<file path="src/rtl/top_if.sv">
// Signal bundle for the AND/sync/count block: raw operands in, combinational
// and registered results, counters and coverage out.
interface top_if #(
  parameter int CNT_W = 8,
  parameter int HI_W  = 16
);
  logic             a;
  logic             b;
  logic             c;
  logic             c_q;
  logic [CNT_W-1:0] rise_cnt;
  logic [HI_W-1:0]  hi_cnt;
  logic [3:0]       seen;
  logic             all_seen;

  modport master (
    output a, b,
    input  c, c_q, rise_cnt, hi_cnt, seen, all_seen
  );

  modport slave (
    input  a, b,
    output c, c_q, rise_cnt, hi_cnt, seen, all_seen
  );
endinterface

</file>
<file path="src/rtl/top.sv">
// AND of two asynchronous operands: a zero-latency combinational output plus a
// synchronized, registered path with saturating rise/high counters and coverage.
module top #(
  parameter int CNT_W = 8,
  parameter int HI_W  = 16
) (
  input  logic  clk,
  input  logic  rst,
  top_if.slave  bus
);

  // index 1 = a, index 0 = b, so {a_s,b_s} can index the coverage vector directly
  logic [1:0]       raw_in;
  logic [1:0]       meta_q, meta_d;
  logic [1:0]       sync_q, sync_d;
  logic             and_q, and_d;
  logic             and_prev_q, and_prev_d;
  logic [CNT_W-1:0] rise_q, rise_d;
  logic [HI_W-1:0]  hi_q, hi_d;
  logic [3:0]       seen_q, seen_d;

  assign raw_in = {bus.a, bus.b};

  generate
    for (genvar gi = 0; gi < 2; gi++) begin : g_sync
      always_comb begin
        meta_d[gi] = raw_in[gi];
        sync_d[gi] = meta_q[gi];
      end

      always_ff @(posedge clk or posedge rst) begin
        if (rst) begin
          meta_q[gi] <= 1'b0;
          sync_q[gi] <= 1'b0;
        end else begin
          meta_q[gi] <= meta_d[gi];
          sync_q[gi] <= sync_d[gi];
        end
      end
    end
  endgenerate

  always_comb begin
    and_d      = sync_q[1] & sync_q[0];
    and_prev_d = and_q;

    // and_prev_q is zero after reset, so the first high c_q counts as a rise
    rise_d = rise_q;
    if (and_q && !and_prev_q && (rise_q != {CNT_W{1'b1}})) begin
      rise_d = rise_q + CNT_W'(1);
    end

    hi_d = hi_q;
    if (and_q && (hi_q != {HI_W{1'b1}})) begin
      hi_d = hi_q + HI_W'(1);
    end

    seen_d         = seen_q;
    seen_d[sync_q] = 1'b1;
  end

  always_ff @(posedge clk or posedge rst) begin
    if (rst) begin
      and_q      <= 1'b0;
      and_prev_q <= 1'b0;
      rise_q     <= '0;
      hi_q       <= '0;
      seen_q     <= '0;
    end else begin
      and_q      <= and_d;
      and_prev_q <= and_prev_d;
      rise_q     <= rise_d;
      hi_q       <= hi_d;
      seen_q     <= seen_d;
    end
  end

  // Combinational path is deliberately independent of clk and rst
  assign bus.c        = bus.a & bus.b;
  assign bus.c_q      = and_q;
  assign bus.rise_cnt = rise_q;
  assign bus.hi_cnt   = hi_q;
  assign bus.seen     = seen_q;
  assign bus.all_seen = &seen_q;

endmodule

</file>
<file path="src/flat_wrapper.sv">
// flat-port wrapper written by rule: the top's interface ports become plain ports
module top_flat 
#(
  parameter int CNT_W = 8,
  parameter int HI_W  = 16
)
  (clk, rst, bus_a, bus_b, bus_c, bus_c_q, bus_rise_cnt, bus_hi_cnt, bus_seen, bus_all_seen);
  top_if #(.CNT_W(CNT_W), .HI_W(HI_W)) bus_i ();
  input  logic clk;
  input  logic rst;
  input wire logic [$bits(bus_i.a)-1:0] bus_a;
  input wire logic [$bits(bus_i.b)-1:0] bus_b;
  output wire logic [$bits(bus_i.c)-1:0] bus_c;
  output wire logic [$bits(bus_i.c_q)-1:0] bus_c_q;
  output wire logic [$bits(bus_i.rise_cnt)-1:0] bus_rise_cnt;
  output wire logic [$bits(bus_i.hi_cnt)-1:0] bus_hi_cnt;
  output wire logic [$bits(bus_i.seen)-1:0] bus_seen;
  output wire logic [$bits(bus_i.all_seen)-1:0] bus_all_seen;
  assign bus_i.a = bus_a;
  assign bus_i.b = bus_b;
  assign bus_c = bus_i.c;
  assign bus_c_q = bus_i.c_q;
  assign bus_rise_cnt = bus_i.rise_cnt;
  assign bus_hi_cnt = bus_i.hi_cnt;
  assign bus_seen = bus_i.seen;
  assign bus_all_seen = bus_i.all_seen;
  top #(.CNT_W(CNT_W), .HI_W(HI_W)) u_core (.clk(clk), .rst(rst), .bus(bus_i));
endmodule
</file>
<file path="config.mk">
export PLATFORM = ihp-sg13g2
export DESIGN_NAME = top_flat
export DESIGN_NICKNAME = d
export VERILOG_FILES = /design/src/rtl/top_if.sv /design/src/rtl/top.sv /design/src/flat_wrapper.sv
export SDC_FILE = /design/constraint.sdc
export NUM_CORES = 1
export LEC_CHECK = 0
export BUFFER_PORTS_ARGS = -buffer_cell sg13g2_buf_2
export CAP_MARGIN = 20
export CELL_PAD_IN_SITES_DETAIL_PLACEMENT = 0
export CELL_PAD_IN_SITES_GLOBAL_PLACEMENT = 1
export CORE_MARGIN = 30
export CORE_UTILIZATION = 40
export DETAILED_ROUTE_END_ITERATION = 7
export PLACE_DENSITY_LB_ADDON = 0.1
export SLEW_MARGIN = 20
export SYNTH_ARGS = -nofsm -noshare
export SYNTH_HDL_FRONTEND = slang
export SYNTH_SLANG_ARGS = --single-unit
</file>
<file path="constraint.sdc">
create_clock -name clk -period 1.47 [get_ports clk]
set_input_delay 0.294 -clock clk [delete_from_list [all_inputs] [get_ports clk]]
set_output_delay 0.294 -clock clk [all_outputs]
set_load 0.02 [all_outputs]
</file>
==> results.toml, run 1 <==
[clock_network]
cts_buffers = 9
cts_hold_buf = 0
cts_resized = 0
clock_latency_ps = 220
clkSinkCount = 34
clockBufferDepth = 2
clk_pin_slew_ps = 40
cts_tree = "done"
htree_levels = 3
cts-root-buf = "buf_4"
postCtsSetupRepairBufs = 0

[route]
ant_nets = 0
drt-total-wl_um = 4753
vias_per_cell = 5.651
dr.pass1.iters = 4
wl_per_cell_um = 25.55
vias = 1051
drt_iter0_drc = 53
drc_errors = 0

[sta]
drv_fanout = 0
worst_pin_slew_ps = 278.0
fin_setup_tns_ps = 0
setup_slack_ps = 330.3
finalHoldViolCount = 0
skew_ps = 4.850
maxSlewViolCount = 0
whs_ps = 166.6
rsz0062_at_grt = "no"
period_share = 0.7753
setup_viol = 0
maxSlewHeadroom = 0.8891
fin_crit_ps = 1140
fmax_mhz = 877.4

[grt]
grt_usage = 0.03525
antenna_found_initial = 0
grt_pass1_wl_um = 7372
grt_pass1_vias = 1085
gr-total-overflow = 0
grt_max_degree = 9

[place]
post-place-ws_ps = 322.3
hpwlAfterDp_um = 3721
place.port_buffers = 34
place_inst = 171
routabilityCongestion = 0.5405
dpl-instance-area_um2 = 2981

[setup_path]
timing.rr.end = "u_core.bus.hi_cnt[14]"
crit_arrival_ps = 1250
timing.critical_path.to = "u_core.bus.hi_cnt[14]"
r2r_slack_ps = 330
reg2reg_from = "u_core.bus.hi_cnt[3]"
path_max_fanout = 6
crit_path_start_kind = "register"
startpoint = "u_core.bus.hi_cnt[3]"
critPathCaptureType = "register"
critical_path_class = "register to register"
reg2reg_depth = 4
crit_required_ps = 1580

[cells_and_area]
fillers = 380
final_cells = 186
final_cell_area_um2 = 3144
nets = 186
final_layout_size_suffix_gt1_frac = 0.2581
num_antenna_cells = 0
synthToLayoutAreaGrowth_pct = 18.86
fin_util = 0.4912

[outcome]
status = "complete, no violations"

[pwr]
combPwrFrac = 0.146
p_leak_nw = 216.5
netSwitchingPower_uw = 512.7
peakVddDrop_uv = 7687
power_mw = 2.315
power_switching_share = 0.2215
clkPwrFrac = 0.195
seq_power_share = 0.659
intPower_mw = 1.802
power_density_nw_per_um2 = 736.3

[yosys]
yosysWarnings = 1
synth_area_per_cell_um2 = 19.89
synth_nets = 137
ys_seq_elements = 34
synth_cells = 133
ys_types = 24
syn_area_um2 = 2645
ys_seq_area_frac = 0.6296

[hold_path]
hold_path.class = "input port to register"

[floorplan]
core_um2 = 6401
die_h_um = 141.3
ios = 35
die_x_um = 141.3
start_util = 0.4133
taps = 0
rows = 21
die_area_um2 = 19970

[run]
drv_cap = 0
==> cell usage after synthesis <==
| library cell | number | area share |
|---|---|---|
| nand2_1 | 6 | 0.016 |
| o21ai_1 | 2 | 0.0069 |
| nor2_1 | 13 | 0.036 |
| or2_1 | 2 | 0.0069 |
| nand2b_1 | 4 | 0.014 |
| xor2_1 | 2 | 0.011 |
| mux2_1 | 6 | 0.041 |
| nor3_2 | 2 | 0.012 |
| a21o_1 | 4 | 0.019 |
| inv_1 | 12 | 0.025 |
| nor4_2 | 1 | 0.0082 |
| and4_1 | 2 | 0.011 |
| nor4_1 | 1 | 0.0041 |
| a21oi_2 | 1 | 0.0055 |
| xnor2_1 | 4 | 0.022 |
| nor3_1 | 7 | 0.024 |
| nand3_1 | 6 | 0.021 |
| dfrbpq_1 | 34 | 0.63 |
| nand2_2 | 1 | 0.0041 |
| and2_1 | 4 | 0.014 |
| a21oi_1 | 10 | 0.034 |
| buf_2 | 1 | 0.0034 |
| nor2b_1 | 2 | 0.0069 |
| nand4_1 | 6 | 0.025 |
==> power by group through the flow <==
stage	logic, mW	registers (mW)	clock network (mW)
floorplan	0.118	1.60	0
global placement	0.349	1.53	0
detailed placement	0.351	1.54	0
CTS	0.355	1.53	0.471
global route	0.381	1.54	0.513
finish	0.338	1.53	0.451
==> worst max-delay path: stages, from the launching register on <==
cell	delay, ps
dfrbpq_1	240
nand4_1	250
or2_1	220
nor3_2	140
mux2_1	180
==> kinds of logic (layout without fill, tap and decap cells) <==
logic type                count (synthesis)  after routing  share of synthesized area
and+or+nand+nor                          57             57                     0.2023
DFF                                      34             34                     0.6296
xor gates and xnor gates                  6              6                    0.03292
AOI/OAI and AO/OA                        17             17                    0.06584
buffers and inverters                    13             66                    0.02812
muxes                                     6              6                    0.04115
==> worst min-delay path by stage <==
stage	startpoint	endpoint	slack (ps)	cells past startpoint
finish	bus_a	u_core.meta_q[1]	170	1
floorplan	u_core.meta_q[0]	u_core.sync_q[0]	180	0
detailed placement	u_core.meta_q[1]	u_core.sync_q[1]	180	0
CTS	bus_a	u_core.meta_q[1]	150	1
global placement	u_core.meta_q[1]	u_core.sync_q[1]	190	0
global route	bus_a	u_core.meta_q[1]	140	1
==> cell type report <==
cell class                 count  area, um^2  share of cell area
multi-input combinational     86       905.4              0.2879
clock inverter                 6       32.66             0.01039
inverter                      12       65.32             0.02077
sequential                    34        1666              0.5297
clock buffer                   9       130.6             0.04155
timing repair buffer          39       344.7              0.1096
==> flip-flops by register name (all words and copies together) (netlist names) <==
name	flops
u_core.bus.hi_cnt	16
u_core.bus.rise_cnt	8
u_core.bus.seen	4
u_core.meta_q	2
u_core.sync_q	2
u_core.and_prev_q	1
u_core.bus.c_q	1
==> per-layer routing <==
| metal | wire length [um] | part of all wire | global-route usage |
|---|---|---|---|
| Metal2 | 2546 | 0.54 | 0.08968 |
| Metal3 | 2143 | 0.45 | 0.05514 |
| Metal5 | 0 | 0 | 0 |
| Metal4 | 63 | 0.013 | 0 |
==> placed cells by master (no fill, tap or decap), drive strengths merged <==
| cell | count |
|---|---|
| buf | 48 |
| mux2 | 6 |
| nand3 | 6 |
| nor2b | 2 |
| nor3 | 9 |
| xnor2 | 4 |
| o21ai | 2 |
| dfrbpq | 34 |
| inv | 18 |
| nand2b | 4 |
| and2 | 4 |
| nor2 | 13 |
| and4 | 2 |
| a21o | 4 |
| nor4 | 2 |
| a21oi | 11 |
| xor2 | 2 |
| nand4 | 6 |
| nand2 | 7 |
| or2 | 2 |
Power figures use the tool's default switching activity.
==> run 2: changes to the inputs <==
ABC_AREA = 1   (was unset)
CORE_UTILIZATION = 39   (was 40)
clock period = 1 ns   (was 1.47 ns; I/O delays follow)
==> run 2 against run 1 <==
  * The flow now finishes with violations (setup timing)
  * Cell area increased by 26%
  * Clock power increased by 54%
  * Wire length increased by 28%
  * Non-clock buffer count increased by 61
  * Cell count increased by 51%
  * Worst setup slack got worse by 820 ps
  * Maximum frequency decreased by 23%
  * Die area increased by 6.1%
  * Power increased by 58%
  * Sequential share of layout area decreased by 10 points
  * Clock skew about the same
  * Critical path type unchanged
  * Critical endpoint is now u_core.bus.hi_cnt[4]
==> results.toml, run 2 <==
[grt]
gr-total-overflow = 0
top_usage_layer = "Metal2"
grt_max_degree = 9
grt_pass1_vias = 1450
grt_pass1_wl_um = 9489
grt_use_metal2 = 0.1059
antenna_found_initial = 0
grt_util_metal4 = 0
grtUsagemetal3 = 0.05879
grt_usage = 0.03986

[setup_path]
critical_path_class = "register to register"
crit_required_ps = 1100
critPathCaptureType = "register"
crit_path_start_kind = "register"
path_max_fanout = 5
slowest_stage = "dfrbpq_2"
crit_arrival_ps = 1590
startpoint = "u_core.bus.hi_cnt[0]"
r2r_slack_ps = -490
worst_path_largest_cell_delay_ps = 190
crit_chain = "nand2_2 -> nor3_2 -> nand4_1 -> nor3_2 -> nand3_1 -> nor3_2 -> nand3_1 -> buf_2 -> buf_4 -> nand3_1 -> nand2_1"
reg2reg_from = "u_core.bus.hi_cnt[0]"

[yosys]
syn_area_um2 = 2854
yosys_most_used_dff = "dfrbpq_1"
synth_top_cells_by_area = "dfrbpq_1, nand2_1, nand3_1"
synth-simple-area-share = 0.2416
synth_nets = 171
ys_seq_area_frac = 0.5836
synth_largest_area_cell = "dfrbpq_1"
yosysWarnings = 1
synthXorXnorAreaFrac = 0.06103
ys_seq_elements = 34
synth.most_common_cell = "dfrbpq_1"
synth_mux_area_frac = 0
synth_cells = 167
ys_types = 20
synth_area_per_cell_um2 = 17.09
synthTopCellsByCount = "dfrbpq_1, nand2_1, inv_1, nand3_1, nand2_2"
yosys.area.top_type_share = 0.5836
synth_comb_area_leader = "simple AND/OR/NAND/NOR gates"
synth-compound-area-share = 0.05213

[route]
dr.pass1.iters = 4
ant_nets = 0
drt-total-wl_um = 6087
drc_errors = 0
wl_per_cell_um = 21.74
vias_per_cell = 4.918
vias = 1377
drt_iter0_drc = 60

[clock_network]
cts_hold_buf = 0
clkSinkCount = 34
clock_latency_ps = 220
clockBufferDepth = 2
clk_pin_slew_ps = 40
cts-root-buf = "buf_4"
cts_buffers = 9
cts_tree = "done"
htree_levels = 3

[sta]
setup_viol = 24
fmax_mhz = 672.6
maxSlewHeadroom = 0.9047
finalHoldViolCount = 0
period_share = 1.487
skew_ps = 5.080
fin_setup_tns_ps = -8744
fin_crit_ps = 1487
drv_fanout = 0
maxSlewViolCount = 0
whs_ps = 72.00
worst_pin_slew_ps = 238.9
setup_slack_ps = -486.8
rsz0062_at_grt = "yes"

[floorplan]
taps = 0
ios = 35
die_x_um = 145.5
die_h_um = 145.5
die_area_um2 = 21180
rows = 22
core_um2 = 7065
start_util = 0.4040

[place]
place.port_buffers = 34
dpl-instance-area_um2 = 3574
hpwlAfterDp_um = 4549
routabilityCongestion = 0.5082

[cells_and_area]
final_common_cell = "buf_1"
layout_common_cells = "buf_1, buf_2, inv_1, dfrbpq_1, nand2_1"
synthToLayoutAreaGrowth_pct = 38.27
fin_util = 0.5586
final_layout_size_suffix_gt1_frac = 0.3286
final_cell_area_um2 = 3946
nets = 279
num_antenna_cells = 0
largest_reg_flops = 16

[outcome]
violations = "setup timing"
status = "finished with violations"

[pwr]
power_density_nw_per_um2 = 924.0
peakVddDrop_uv = 6198
power_mw = 3.647
p_leak_nw = 213.6

[run]
drv_cap = 0

[hold_path]
hold_path.class = "input port to register"
holdCritStartpoint = "bus_b"
## run 2: layer usage
layer | vias to the layer above | wire length, um | share of wire
Metal1 | 774 | - | -
Metal2 | 588 | 3618 | 0.59
Metal3 | 15 | 2426 | 0.40
Metal4 | 0 | 42 | 0.0069
Metal5 | - | 0 | 0
## run 2: final cells by class
class / instances / area [um^2]
Clock buffer: 10 / 137.9
Sequential cell: 34 / 1680
Timing Repair Buffer: 100 / 874.5
Multi-Input combinational cell: 105 / 1069
Fill cell: 409 / 3119
Clock inverter: 6 / 32.66
Inverter: 25 / 152.4
## run 2: kinds of logic after synthesis
| family | after synthesis |
|---|---|
| XOR/XNOR | 12 |
| AND/OR/NAND/NOR | 77 |
| buffers and inverters | 28 |
| flip-flops | 34 |
| AO/OA/AOI/OAI | 16 |
## run 2: what timing repair did
item / in CTS / in global routing
setup endpoints to repair: 24 / 25
setup buffers: 20 / 5
gates resized for setup: 9 / 12
pin swaps: 3 / 13
gates cloned: 0 / 0
## run 2: final timing paths
kind,end,depth (start not counted)
setup / recovery,u_core.bus.hi_cnt[4],11
hold / removal,u_core.meta_q[0],1
setup reg to reg,u_core.bus.hi_cnt[4],11
hold reg to reg,u_core.sync_q[0],0
max in group asynchronous,u_core.bus.hi_cnt[8],3
min in group asynchronous,u_core.bus.c_q,2
## run 2: stage by stage
step / setup slack [ps] / cells
4_1_cts: -427.7 / 283
5_1_grt: -623.8 / 280
2_1_floorplan: -705.3 / 167
3_3_place_gp: -324.2 / 248
3_5_place_dp: -417.8 / 248
6_report: -486.8 / 280
## run 2: power by group
| group | internal [mW] | switching, mW |
|---|---|---|
| Sequential | 2.09 | 0.0633 |
| Clock | 0.359 | 0.337 |
| Combinational | 0.334 | 0.463 |
| Total | 2.78 | 0.863 |
## run 2: critical path: cells and delay by family, from the launching register on
family	cells	cell delay [ps]
buffers and inverters	2	210
AND/OR/NAND/NOR	9	950
flip-flops	1	190
